$ cat config.mk
export PLATFORM = ihp-sg13g2
export DESIGN_NAME = vga_overlay_compositor
export DESIGN_NICKNAME = d
export VERILOG_FILES = /design/src/rtl/vga_overlay_compositor.sv
export SDC_FILE = /design/constraint.sdc
export NUM_CORES = 1
export LEC_CHECK = 0
export ABC_CLOCK_PERIOD_IN_PS = 12100
export BUFFER_PORTS_ARGS = -buffer_cell sg13g2_buf_2
export CORE_ASPECT_RATIO = 0.5
export CORE_MARGIN = 20
export CORE_UTILIZATION = 40
export DETAILED_ROUTE_END_ITERATION = 7
export SLEW_MARGIN = 20
export SYNTH_ARGS = -nofsm -noshare
export SYNTH_HDL_FRONTEND = slang
export SYNTH_SLANG_ARGS = --single-unit
$ cat constraint.sdc
create_clock -name vclock -period 12.1 [get_ports vclock]
set_input_delay 0.605 -clock vclock [delete_from_list [all_inputs] [get_ports vclock]]
set_output_delay 0.605 -clock vclock [all_outputs]
set_load 0.02 [all_outputs]
$ cat src/rtl/vga_overlay_compositor.sv
// vga_overlay_compositor: N_OBJ rectangle overlay plus grid on XVGA timing, 4-cycle pipeline; define VGA_OVERLAY_ALPHA_EN to blend the top two overlapping objects
module vga_overlay_compositor #(
  parameter int          N_OBJ        = 4,
  parameter int          OBJ_W        = 16,
  parameter int          OBJ_H        = 16,
  parameter int          H_ACTIVE     = 1024,
  parameter int          V_ACTIVE     = 768,
  parameter int          GRID_LOG2    = 6,
  parameter logic [23:0] GRID_COLOR   = 24'hFFFFFF,
  parameter logic [23:0] BLANK_COLOR  = 24'h000000,
  parameter int          ALPHA_M      = 2,
  parameter int          ALPHA_N_LOG2 = 2
) (
  input  logic        vclock,
  input  logic        reset,
  input  logic [10:0] hcount,
  input  logic [9:0]  vcount,
  input  logic        hsync,
  input  logic        vsync,
  input  logic        blank,
  input  logic        upd_valid,
  output logic        upd_ready,
  input  logic [2:0]  upd_idx,
  input  logic [11:0] upd_x,
  input  logic [11:0] upd_y,
  input  logic [23:0] upd_color,
  input  logic        upd_visible,
  output logic        commit_pulse,
  output logic        phsync,
  output logic        pvsync,
  output logic        pblank,
  output logic [23:0] pixel
);
  typedef struct packed {
    logic        visible;
    logic [11:0] x;
    logic [11:0] y;
    logic [23:0] color;
  } slot_t;
  localparam logic signed [12:0] HALF_W = 13'(OBJ_W / 2);
  localparam logic signed [12:0] HALF_H = 13'(OBJ_H / 2);
  if (N_OBJ < 1 || N_OBJ > 8 || OBJ_W % 2 != 0 || OBJ_H % 2 != 0 || ALPHA_M > (1 << ALPHA_N_LOG2)) begin : g_bad_cfg
    $error("vga_overlay_compositor: unsupported parameter set");
  end
  slot_t              shadow [N_OBJ];
  slot_t              active [N_OBJ];
  logic               vsync_q;
  logic               fall;
  logic signed [11:0] x_value;
  logic signed [11:0] y_value;
  logic [N_OBJ-1:0]   hit;
  logic               grid_hit;
  logic [23:0]        c1;
  logic [1:0]         n_hits;
  logic [3:0]         hs_d;
  logic [3:0]         vs_d;
  logic [3:0]         bl_d;
  logic [23:0]        s1_c1;
  logic [1:0]         s1_n;
  logic               s1_grid;
  logic [23:0]        s2_obj;
  logic               s2_any;
  logic               s2_grid;
  logic [23:0]        s3_color;
`ifdef VGA_OVERLAY_ALPHA_EN
  logic [23:0]        c2;
  logic [23:0]        s1_c2;
  logic [23:0]        mix;
`endif
  assign fall      = vsync_q & ~vsync;
  assign upd_ready = ~commit_pulse;
  assign phsync    = hs_d[3];
  assign pvsync    = vs_d[3];
  assign pblank    = bl_d[3];
  assign x_value   = {1'b0, hcount} - 12'(H_ACTIVE / 2);
  assign y_value   = 12'(V_ACTIVE) - {2'b0, vcount};
  assign grid_hit  = x_value[GRID_LOG2-1:0] == '0 || y_value[GRID_LOG2-1:0] == '0;
  for (genvar i = 0; i < N_OBJ; i++) begin : g_hit
    logic signed [12:0] dx;
    logic signed [12:0] dy;
    assign dx     = {x_value[11], x_value} - {active[i].x[11], active[i].x};
    assign dy     = {y_value[11], y_value} - {active[i].y[11], active[i].y};
    assign hit[i] = active[i].visible && dx > -HALF_W && dx < HALF_W && dy > -HALF_H && dy < HALF_H;
  end
  always_comb begin
    c1     = '0;
`ifdef VGA_OVERLAY_ALPHA_EN
    c2     = '0;
`endif
    n_hits = '0;
    for (int i = N_OBJ - 1; i >= 0; i--)
      if (hit[i]) begin
`ifdef VGA_OVERLAY_ALPHA_EN
        c2     = c1;
`endif
        c1     = active[i].color;
        n_hits = n_hits == 2'd2 ? 2'd2 : n_hits + 2'd1;
      end
  end
`ifdef VGA_OVERLAY_ALPHA_EN
  for (genvar k = 0; k < 3; k++) begin : g_mix
    logic [9:0] sum;
    assign sum           = s1_c1[8*k +: 8] * 10'(ALPHA_M) + s1_c2[8*k +: 8] * 10'((1 << ALPHA_N_LOG2) - ALPHA_M);
    assign mix[8*k +: 8] = 8'(sum >> ALPHA_N_LOG2);
  end
`endif
  always_ff @(posedge vclock or posedge reset)
    if (reset) begin
      vsync_q      <= 1'b1;
      commit_pulse <= 1'b0;
      hs_d         <= '1;
      vs_d         <= '1;
      bl_d         <= '1;
      s1_c1        <= '0;
`ifdef VGA_OVERLAY_ALPHA_EN
      s1_c2        <= '0;
`endif
      s1_n         <= '0;
      s1_grid      <= 1'b0;
      s2_obj       <= '0;
      s2_any       <= 1'b0;
      s2_grid      <= 1'b0;
      s3_color     <= '0;
      pixel        <= BLANK_COLOR;
      for (int i = 0; i < N_OBJ; i++) begin
        shadow[i] <= '0;
        active[i] <= '0;
      end
    end else begin
      vsync_q      <= vsync;
      commit_pulse <= fall;
      hs_d         <= {hs_d[2:0], hsync};
      vs_d         <= {vs_d[2:0], vsync};
      bl_d         <= {bl_d[2:0], blank};
      s1_c1        <= c1;
`ifdef VGA_OVERLAY_ALPHA_EN
      s1_c2        <= c2;
      s2_obj       <= s1_n == 2'd2 ? mix : s1_c1;
`else
      s2_obj       <= s1_c1;
`endif
      s1_n         <= n_hits;
      s1_grid      <= grid_hit;
      s2_any       <= s1_n != 2'd0;
      s2_grid      <= s1_grid;
      s3_color     <= s2_any ? s2_obj : s2_grid ? GRID_COLOR : BLANK_COLOR;
      pixel        <= bl_d[2] ? BLANK_COLOR : s3_color;
      for (int i = 0; i < N_OBJ; i++) begin
        if (commit_pulse)
          active[i] <= shadow[i];
        if (upd_valid && upd_ready && upd_idx == 3'(i))
          shadow[i] <= {upd_visible, upd_x, upd_y, upd_color};
      end
    end
endmodule

Word-level counts from Yosys, hierarchy flattened

Index checks and enable logic that the tools add are counted.

Order comparisons: 16
Bitwise operators: 3
Mux-type cells: 14
Equality and inequality tests: 6
Reductions and logical operators: 26
Add/subtract/negate cells: 13

Operator list:

| kind                                                                             | number |
|---|---|
| 24-bit two-way mux                                                               | 7 |
| 13-bit by 4-bit greater-than comparator with 1-bit output, second input constant | 8 |
| 13-bit by 5-bit less-than comparator with 1-bit output, second input constant    | 8 |
| 11-bit by 12-bit subtractor with 13-bit output                                   | 4 |
| 12-bit by 12-bit subtractor with 13-bit output                                   | 4 |
| 1-bit logical AND                                                                | 21 |
| 6-bit zero test                                                                  | 2 |
| 2-bit two-way mux                                                                | 6 |
| 11-bit by 10-bit subtractor with 12-bit output, second input constant            | 1 |
| 10-bit by 10-bit subtractor with 11-bit output, first input constant             | 1 |
| 2-bit by 1-bit adder with 2-bit output, second input constant                    | 3 |
| 2-bit equality test, second input constant                                       | 3 |
| 3-bit by 2-bit equality test with 1-bit output, second input constant            | 2 |
| 3-bit by 1-bit equality test with 1-bit output, second input constant            | 1 |
| 3-bit zero test                                                                  | 1 |
| 1-bit inverter                                                                   | 2 |
| 2-bit nonzero test                                                               | 1 |
| 1-bit AND                                                                        | 1 |
| 1-bit logical OR                                                                 | 1 |
| 1-bit two-way mux                                                                | 1 |

Word-level logic and storage cells: 123
Output and inout port bits: 29
Bits in registers: 507
Input bits: 79

Logic depth before layout (Yosys ltp)

Gate-level depths: netlist of run 1.

Depth in word-level cells: 17
Depth in mapped cells: 23
Mapped depth without buffers: 15

Least setup slack after synthesis of run 1

Ideal clock, no wire load.

Kind: input -> register
Start: input port vcount[0]
End: register s1_c1[13]
Arrival time: 3.037 ns
Library setup time: 0.117 ns
Slack: 8.947 ns
Stages: 22
Buffers on the path: 9
Cells stage by stage: buf_4 -> buf_8 -> nor4_1 -> buf_2 -> xnor2_1 -> buf_2 -> a22oi_1 -> a21oi_1 -> a221oi_1 -> nor4_1 -> nor4_2 -> o21ai_1 -> buf_4 -> a221oi_1 -> buf_2 -> and3_1 -> o21ai_1 -> a221oi_1 -> buf_8 -> buf_16 -> buf_8 -> a21o_1

Longest elaborated chain between the ends: 9
Elaborated cells on any way between the ends: 25

RTL lines:

| element                                                   | RTL line | text |
|---|---|---|
| start, declared                                           | 17       | `input logic [9:0] vcount,` |
| 10-bit by 10-bit subtractor with 11-bit output *          | 76       | `assign y_value = 12'(V_ACTIVE) - {2'b0, vcount};` |
| 11-bit by 12-bit subtractor with 13-bit output            | 82       | `assign dy = {y_value[11], y_value} - {active[i].y[11], active[i].y};` |
| 13-bit by 4-bit greater-than comparator with 1-bit output | 83       | `assign hit[i] = active[i].visible && dx > -HALF_W && dx < HALF_W && dy > -HALF_H && dy < HALF_H;` |
| 1-bit logical AND (2 in a row)                            | 83       |  |
| 24-bit two-way mux (3 in a row)                           | 92       | `if (hit[i]) begin` |
| 24-bit two-way mux *                                      | 92       |  |
| named net c1[13]                                          | 53       | `logic [23:0] c1;` |
| end signal, assigned                                      | 114      | `s1_c1 <= '0;` |
| end signal, assigned                                      | 135      | `s1_c1 <= c1;` |
| end, declared                                             | 58       | `logic [23:0] s1_c1;` |

The timed path passes the listed nets; every way through them passes the cells marked *.
A chain may end at the register's enable or synchronous reset.

Final worst setup path of run 1

Start: input port vcount[1]
End: register s1_c1[12]

Same word-level chain as after synthesis.

==> results of run 1 <==
## path summary, 6_finish.rpt
check	to	slack (ns)	cells after the start	from
worst min-delay path	s2_obj[23]	0.19	0	s1_c1[23]
worst max register to register	s1_c1[12]	8.13	19	active[172]
worst max-delay path	s1_c1[12]	7.55	21	vcount[1]
max in group asynchronous	hs_d[2]	9.52	10	reset
min in group asynchronous	active[68]	0.76	2	reset
worst min register to register	s2_obj[23]	0.19	0	s1_c1[23]
## metal layers
layer / track usage [%] / up-vias / wire length (um)
Metal1: - / 9315 / -
Metal2: 16.97 / 8157 / 42780
Metal3: 12.16 / 370 / 38090
Metal4: 0.09291 / 8 / 2003
Metal5: 0.004585 / - / 68
## critical path, delay by kind of cell
family,cells,cell delay (ns)
compound gates,8,1.35
xor+xnor,1,0.42
buf+inv,6,1.00
simple gates,6,1.35
## layout make-up
type | count | area, um2
Inverter | 99 | 546.1
Timing Repair Buffer | 354 | 2763
Multi-Input combinational cell | 1605 | 18840
Fill cell | 6509 | 63990
Clock buffer | 82 | 3720
Sequential cell | 506 | 24790
## layout by cell type (no fill, tap or decap), drive strengths merged
cell and count:
a21o 74, a21oi 111, a221oi 69, a22oi 43
and2 61, and3 13, and4 4, buf 436
dfrbpq 506, inv 99, mux2 361, nand2 156
nand2b 48, nand3 65, nand3b 20, nand4 28
nor2 138, nor2b 43, nor3 63, nor4 41
o21ai 159, or2 19, or3 6, or4 11
xnor2 55, xor2 17
## state kept, by name, summed over array words and instances, names as in the netlist, 2 cells and up
register,count
active,196
bl_d,4
hs_d,4
pixel,24
s1_c1,24
s1_n,2
s2_obj,24
s3_color,24
shadow,196
vs_d,4
## report_power, final
part           switching, uW  internal (uW)
Combinational            356            359
Clock                    493            984
Sequential               172           2710
Total                   1020           4050
## metrics by stage
step / power [uW] / utilization (%) / cells / area, um2
finish: 5080 / 44.18 / 2646 / 50660
global route: 5260 / 44.18 / 2646 / 50660
floorplan: 3521 / - / 2461 / 46430
CTS: 5090 / 44.18 / 2646 / 50660
global placement: 3586 / 40.94 / 2564 / 46940
detailed placement: 3609 / 40.94 / 2564 / 46940
## cell families after synthesis
family / Yosys count / synth area share [%]
muxes: 361 / 14.11
DFF: 506 / 53.40
buffers and inverters: 350 / 6.023
and+or+nand+nor: 716 / 13.76
AOI/OAI and AO/OA: 456 / 10.46
xor gates and xnor gates: 72 / 2.251
==> reports/results.tsv, run 1 <==
metric	value	unit
cp_common_cell	buf_1	
cts_buffers	81	
yosys.area.top_type_share	53.40	%
clkTransAtPathRegs	0.02	ns
hold_violations	0	
layout-drive-gt1-share	7.559	%
ys_ff_latch	506	
ys_types	36	
dieArea	146600	um2
synth_area_leader_cell	dfrbpq_1	
vias	17850	
p_leak	4.347	uW
hold_buffers	0	
tap_cells	0	
diodes	0	
root_buffer	buf_16	
cp.required	12.30	ns
dp.final_hpwl	64070	um
rows	63	
route.detailed.drc	0	
viasPerCell	6.746	
critPathCaptureType	flip-flop	
status	complete, but fails checks	
final_antenna_net_count	0	
h-tree-depth	4	
die_h	280.9	um
worstPathArrival	4.75	ns
path_class	in2reg	
worstMarginPinSlew	0.7267	ns
fin_crit_sh	37.62	%
wire_per_inst	31.35	um
drv_fanout	1	
syn_to_final_growth	9.118	%
p_per_area	100.3	nW/um2
cts_setup_buffers	0	
coreArea	114700	um2
max_stage_delay	0.50	ns
io_buffers	107	
cp_slowest_cell	nor3_1	
cts.sinks	506	
grt_max_degree	17	
rsz0062_at_grt	no	
drv_cap	0	
cts_tree	done	
io_pins	108	
crit_chain	buf_2, buf_1, nor3_1, xnor2_1, and2_1, a21oi_1, nand3_1, a221oi_1, nor4_1, nor4_2, o21ai_1, a221oi_1, and3_1, o21ai_1, a221oi_1, buf_1, buf_1, buf_1, buf_1, a221oi_1, a21o_1	
fmax	0.2197	GHz
post-place-ws	7.328	ns
synth.most_common_cell	dfrbpq_1	
synth_commonest_cells	dfrbpq_1, mux2_1, buf_1, o21ai_1, nand2_1	
first_iter_violations	840	
antenna_found_initial	0	
synth.yosys.seq_area_share	53.40	%
syn_inst	2461	
syn_area	46430	um2
finalSetupViolations	0	
clk_latency	0.33	ns
ir_drop	1.241	mV
place_congestion	0.4809	
setup_slack	7.548	ns
syn_nets	2540	
crit_path_start_kind	primary input	
timing.hold.ws	0.1900	ns
final_nets	2726	
cts_resized	0	
grt_overflow	0	
die_x	521.8	um
grt_use_total	7.199	%
avgSynthCellArea	18.86	um2
synth_area_leaders	dfrbpq_1, mux2_1, o21ai_1, buf_1, nand2_1	
routed_wl	82940	um
tns	0	ns
ys_warn_count	1	
clockBufferDepth	3	
start_util	40.49	%
dr.pass1.iters	5	
period_minus_slack	4.552	ns
grt_pass1_wl	129300	um
finalClockSkew	0.02136	ns
slew_viol_final	0	
relSlewSlack	71.02	%
violations	max-fanout violations	
crit_fanout	8	
synth_flop_cell	dfrbpq_1	
grt_pass1_vias	18660	
hold_class	reg2reg	
Note: power is estimated with default switching activity, not from simulation.
==> run 2: changes to the inputs <==
ABC_CLOCK_PERIOD_IN_PS = 4000   (was 12100)
clock period = 4 ns   (was 12.1 ns; I/O delays follow)
==> run 2 against run 1 <==
Compared with the run above:
- the run still ends with max-fanout violations unresolved
- sequential share of layout area fell by 0.57 points
- clock skew down 0.0031 ns
- wire length grew 2.5%
- largest cell class unchanged
==> reports/results.tsv, run 2 (synthesized netlist as in run 1, its figures left out) <==
metric	value	unit	change
status	complete, but fails checks		
violations	max-fanout violations		
grt_pass1_wl	132600	um	+2.5%
fin_crit_sh	88.48	%	
final_common_cell	dfrbpq_1		
path_class	reg2reg		
seq_area	24790	um2	unchanged
wl_metal3	39210	um	+3.0%
grt_use_total	7.389	%	+0.19 points
dp.final_hpwl	65600	um	+2.4%
layout-drive-gt1-share	8.067	%	+0.51 points
multi_input_area	18840	um2	unchanged
drv_cap	0		unchanged
coreArea	114700	um2	unchanged
drv_fanout	1		unchanged
clockBufferDepth	3		unchanged
dr.pass1.iters	7		+2
hold_violations	0		unchanged
route.detailed.drc	0		unchanged
cp.required	4.21	ns	-8.09 ns
total_power	15410	uW	+200%
hold_class	in2reg		
tns	0	ns	unchanged
grt_pass1_vias	19130		+2.5%
route.metal4.wl	1692	um	-16%
root_buffer	buf_16		
rows	63		unchanged
hold_depth	2		+2
fmax	0.2825	GHz	
reg_top3	active x196, shadow x196		
layout_common_cells	dfrbpq_1, mux2_1, buf_1, o21ai_1, nand2_1		
crit_path_start	active[184]		
place_congestion	0.4827		+0.37%
start_util	40.49	%	unchanged
utilization	44.70	%	+0.52 points
cts.sinks	506		unchanged
fill_cells	6499		-0.15%
critPathCaptureType	flip-flop		
worstPathArrival	3.75	ns	-1.00 ns
h-tree-depth	4		unchanged
reg2reg_depth	18		-1
die_h	280.9	um	unchanged
slew_viol_final	0		unchanged
reg2reg_to	s1_c1[7]		
r2r-start	active[184]		
hp-start	upd_y[8]		
grt_max_degree	17		unchanged
finalClockSkew	0.01829	ns	-0.003071 ns
crit_fanout	8		unchanged
die_x	521.8	um	unchanged
syn_to_final_growth	10.40	%	
final_antenna_net_count	0		unchanged
drt-metal2-wl	44080	um	+3.0%
tap_cells	0		unchanged
worstMarginPinSlew	0.5585	ns	-0.1682 ns
routed_wl	85010	um	+2.5%
io_pins	108		unchanged
relSlewSlack	77.72	%	+6.7 points
grt_overflow	0		unchanged
finalSetupViolations	0		unchanged
rsz0062_at_grt	no		
cts_tree	done		
vias	18260		+2.3%
ir_drop	6.328	mV	+410%
dieArea	146600	um2	unchanged
clkTransAtPathRegs	0.02	ns	about the same
wire_per_inst	31.60	um	+0.82%
place_area	47210	um2	+0.59%
p_per_area	300.6	nW/um2	+200%
diodes	0		unchanged
final_nets	2770		+1.6%
viasPerCell	6.787		+0.60%
p_leak	4.313	uW	-0.78%
period_minus_slack	3.539	ns	
hold_end	shadow[81]		
first_iter_violations	915		+8.9%
antenna_found_initial	0		unchanged
io_buffers	107		unchanged
cts_buffers	81		unchanged
clk_latency	0.32	ns	about the same
rrSetupSlack	0.46	ns	-7.67 ns
design_area	51250	um2	+1.2%
crit_path_start_kind	flip-flop		
## run 2: changes by cell type in the layout (fill, tap and decap cells not counted), sizes merged
cell and delta:
buf +25, dlygate4sd3 +19
## run 2: worst max path at each step
stage                endpoint  cells after the start  slack, ns
global placement     s1_c1[8]                     20       0.33
detailed placement   s1_c1[7]                     20       0.28
global route         s1_c1[4]                     19       0.07
floorplan           s1_c1[17]                     22       1.25
CTS                  s1_c1[4]                     18       0.42
finish               s1_c1[7]                     18       0.46
## run 2: power by group
part / switching [uW] / total, uW / internal [uW]
Combinational: 1100 / 2200 / 1100
Sequential: 528 / 8730 / 8200
Clock: 1500 / 4480 / 2980
Total: 3120 / 15400 / 12300
## run 2: per-stage QoR
| step | std cells | setup WS [ns] | hold slack [ns] |
|---|---|---|---|
| finish | 2690 | 0.4607 | 0.09947 |
| CTS | 2681 | 0.4190 | 0.002935 |
| detailed placement | 2588 | 0.2839 | 0.1848 |
| floorplan | 2461 | 1.252 | 0.1836 |
| global placement | 2588 | 0.3292 | 0.1838 |
| global route | 2690 | 0.07117 | 0.02077 |
## run 2: cell type report
type	instances	share of cell area [%]
inverters	99	1.076
multi-input cells	1605	36.76
flip-flops and latches	506	48.36
repair buffers	398	6.542
clock buffers	82	7.257
## run 2: critical path, stage by stage (launching register included)
cell and delay (ns):
dfrbpq_1 0.21, nand2b_1 0.11, a221oi_1 0.35, a21oi_1 0.21, o21ai_1 0.27, a21oi_1 0.12, nor4_1 0.24, o21ai_1 0.24
xnor2_1 0.20, nor4_1 0.30, nand4_1 0.16, inv_1 0.06, nor3_1 0.06, a221oi_1 0.14, buf_1 0.18, buf_1 0.22
buf_1 0.19, a221oi_1 0.06, a21o_1 0.12
## run 2: routing by layer
metal | GRT usage [%] | part of all wire (%)
Metal2 | 17.52 | 52
Metal3 | 12.47 | 46
Metal4 | 0.01971 | 2.0
Metal5 | 0 | 0.028
## run 2: what timing repair did
item                                    4_1_cts  5_1_grt
endpoints found under the setup margin        0        2
setup buffers                                 0        1
endpoints found under the hold margin        23       22
resized for setup                             0        0
hold buffers                                 11        8
==> run 3: changes to the inputs <==
HOLD_SLACK_MARGIN = 0.12   (was default)
==> run 3 against run 2 <==
Compared with the run above:
- the flow still finishes with violations (max-fanout violations)
- clock power about the same
- clock skew hardly changed
- clock-buffer cell count is the same
- worst setup slack got worse by 0.026 ns
- global-route usage barely moved
- wire length is 0.19% higher
- register-to-register slack got worse by 0.03 ns
- cell count is 1.3% higher
- worst hold slack better by 0.089 ns
- combinational power about the same
- maximum frequency is 0.72% lower
- largest power group unchanged
==> reports/results.tsv, run 3 (synthesized netlist as in run 1, its figures left out) <==
metric	value	unit	change
vias	18390		+0.71%
reg2reg_depth	18		unchanged
grt_use_total	7.420	%	+0.031 points
p_leak	4.289	uW	-0.55%
routed_wl	85170	um	+0.19%
crit_path_start	active[184]		
hold_end	s2_obj[19]		
coreArea	114700	um2	unchanged
final_antenna_net_count	0		unchanged
reg2reg_to	s1_c1[7]		
rows	63		unchanged
tns	0	ns	unchanged
finalClockSkew	0.01837	ns	+0.00008400 ns
cp_slowest_cell	a221oi_1		
cp.required	4.21	ns	about the same
hp-start	s1_c1[19]		
fmax	0.2805	GHz	-0.72%
rrSetupSlack	0.44	ns	-0.03 ns
clockBufferDepth	3		unchanged
wl_metal3	39230	um	about the same
clkTransAtPathRegs	0.02	ns	about the same
period_minus_slack	3.565	ns	+0.02563 ns
violations	max-fanout violations		
syn_to_final_growth	11.60	%	
slew_viol_final	0		unchanged
p_per_area	297.8	nW/um2	-0.95%
h-tree-depth	4		unchanged
start_util	40.49	%	unchanged
finalSetupViolations	0		unchanged
diodes	0		unchanged
io_pins	108		unchanged
ir_drop	6.313	mV	-0.23%
cts_tree	done		
route.detailed.drc	0		unchanged
antenna_found_initial	0		unchanged
clk_latency	0.32	ns	about the same
drt-metal2-wl	44160	um	+0.19%
hold_violations	0		unchanged
place_area	47210	um2	unchanged
worstMarginPinSlew	0.5651	ns	+0.006596 ns
dieArea	146600	um2	unchanged
crit_path_start_kind	flip-flop		
max_stage_delay	0.36	ns	about the same
total_power	15430	uW	+0.12%
relSlewSlack	77.46	%	-0.26 points
layout_common_cells	dfrbpq_1, mux2_1, buf_1, o21ai_1, nand2_1		
die_h	280.9	um	unchanged
path_class	reg2reg		
final_nets	2804		+1.2%
root_buffer	buf_16		
fin_crit_sh	89.12	%	+0.64 points
first_iter_violations	978		+6.9%
grt_pass1_vias	19300		+0.86%
dp.final_hpwl	65600	um	unchanged
tap_cells	0		unchanged
hold_class	reg2reg		
grt_max_degree	17		unchanged
layout-drive-gt1-share	7.966	%	-0.10 points
reg_top3	active x196, shadow x196		
rsz0062_at_grt	no		
die_x	521.8	um	unchanged
grt_pass1_wl	133300	um	+0.57%
place_congestion	0.4827		unchanged
viasPerCell	6.750		-0.54%
status	complete, but fails checks		
critPathCaptureType	flip-flop		
final_common_cell	dfrbpq_1		
crit_fanout	8		unchanged
cts.sinks	506		unchanged
crit_chain	nand2b_1, a221oi_1, a21oi_1, o21ai_1, a21oi_1, nor4_1, o21ai_1, xnor2_1, nor4_1, nand4_1, inv_1, nor3_1, a221oi_1, buf_1, buf_1, buf_1, a221oi_1, a21o_1		
drv_fanout	1		unchanged
drv_cap	0		unchanged
io_buffers	107		unchanged
grt_overflow	0		unchanged
dr.pass1.iters	7		unchanged
wire_per_inst	31.27	um	-1.1%
r2r-start	active[184]		
cts_buffers	81		unchanged
design_area	51810	um2	+1.1%
route.metal4.wl	1763	um	+4.2%
worstPathArrival	3.78	ns	+0.03 ns
hold_depth	0		-2
## run 3: cell count changes in the layout (fill, tap and decap cells not counted)
cell | before | now
dlygate4sd3_1 | 19 | 53
## run 3: what timing repair did
action | 4_1_cts | 5_1_grt
endpoints found under the setup margin | 0 | 2
setup buffers | 0 | 1
resized for setup | 0 | 0
endpoints found under the hold margin | 197 | 0
hold buffers | 53 | 0
## run 3: worst max-delay path by stage
| stage | endpoint | slack [ns] | depth (start not counted) |
|---|---|---|---|
| 2_1_floorplan | s1_c1[17] | 1.25 | 22 |
| 3_3_place_gp | s1_c1[8] | 0.33 | 20 |
| 3_5_place_dp | s1_c1[7] | 0.28 | 20 |
| 4_1_cts | s1_c1[4] | 0.42 | 18 |
| 5_1_grt | s1_c1[4] | 0.07 | 19 |
| 6_report | s1_c1[7] | 0.44 | 18 |
## run 3: critical path, delay by kind of cell (launching register included)
family / cells / cell delay [ns]
AOI/OAI and AO/OA: 8 / 1.53
xor gates and xnor gates: 1 / 0.20
buffers and inverters: 4 / 0.65
DFF: 1 / 0.20
and+or+nand+nor: 5 / 0.89
## run 3: cell type report
| cell class | instances | area, um2 |
|---|---|---|
| Fill cell | 6466 | 62840 |
| Multi-Input combinational cell | 1605 | 18840 |
| Timing Repair Buffer | 432 | 3908 |
| Inverter | 99 | 551.6 |
| Sequential cell | 506 | 24790 |
| Clock buffer | 82 | 3720 |
## run 3: per-stage QoR
stage	hold WS [ns]	utilization [%]	setup slack, ns	instances
finish	0.1881	45.19	0.4350	2724
CTS	0.1357	45.18	0.4190	2723
global route	0.1489	45.19	0.07117	2724
floorplan	0.1836	-	1.252	2461
detailed placement	0.1848	41.18	0.2839	2588
global placement	0.1838	41.18	0.3292	2588
## run 3: power breakdown
| part | total (uW) | internal (uW) | switching (uW) |
|---|---|---|---|
| Combinational | 2220 | 1120 | 1100 |
| Clock | 4480 | 2980 | 1500 |
| Sequential | 8730 | 8200 | 530 |
| Total | 15400 | 12300 | 3130 |
## run 3: metal layers
layer   GRT usage [%]  share of wire [%]
Metal5              0              0.019
Metal4        0.01971                2.1
Metal3          12.49                 46
Metal2          17.62                 52
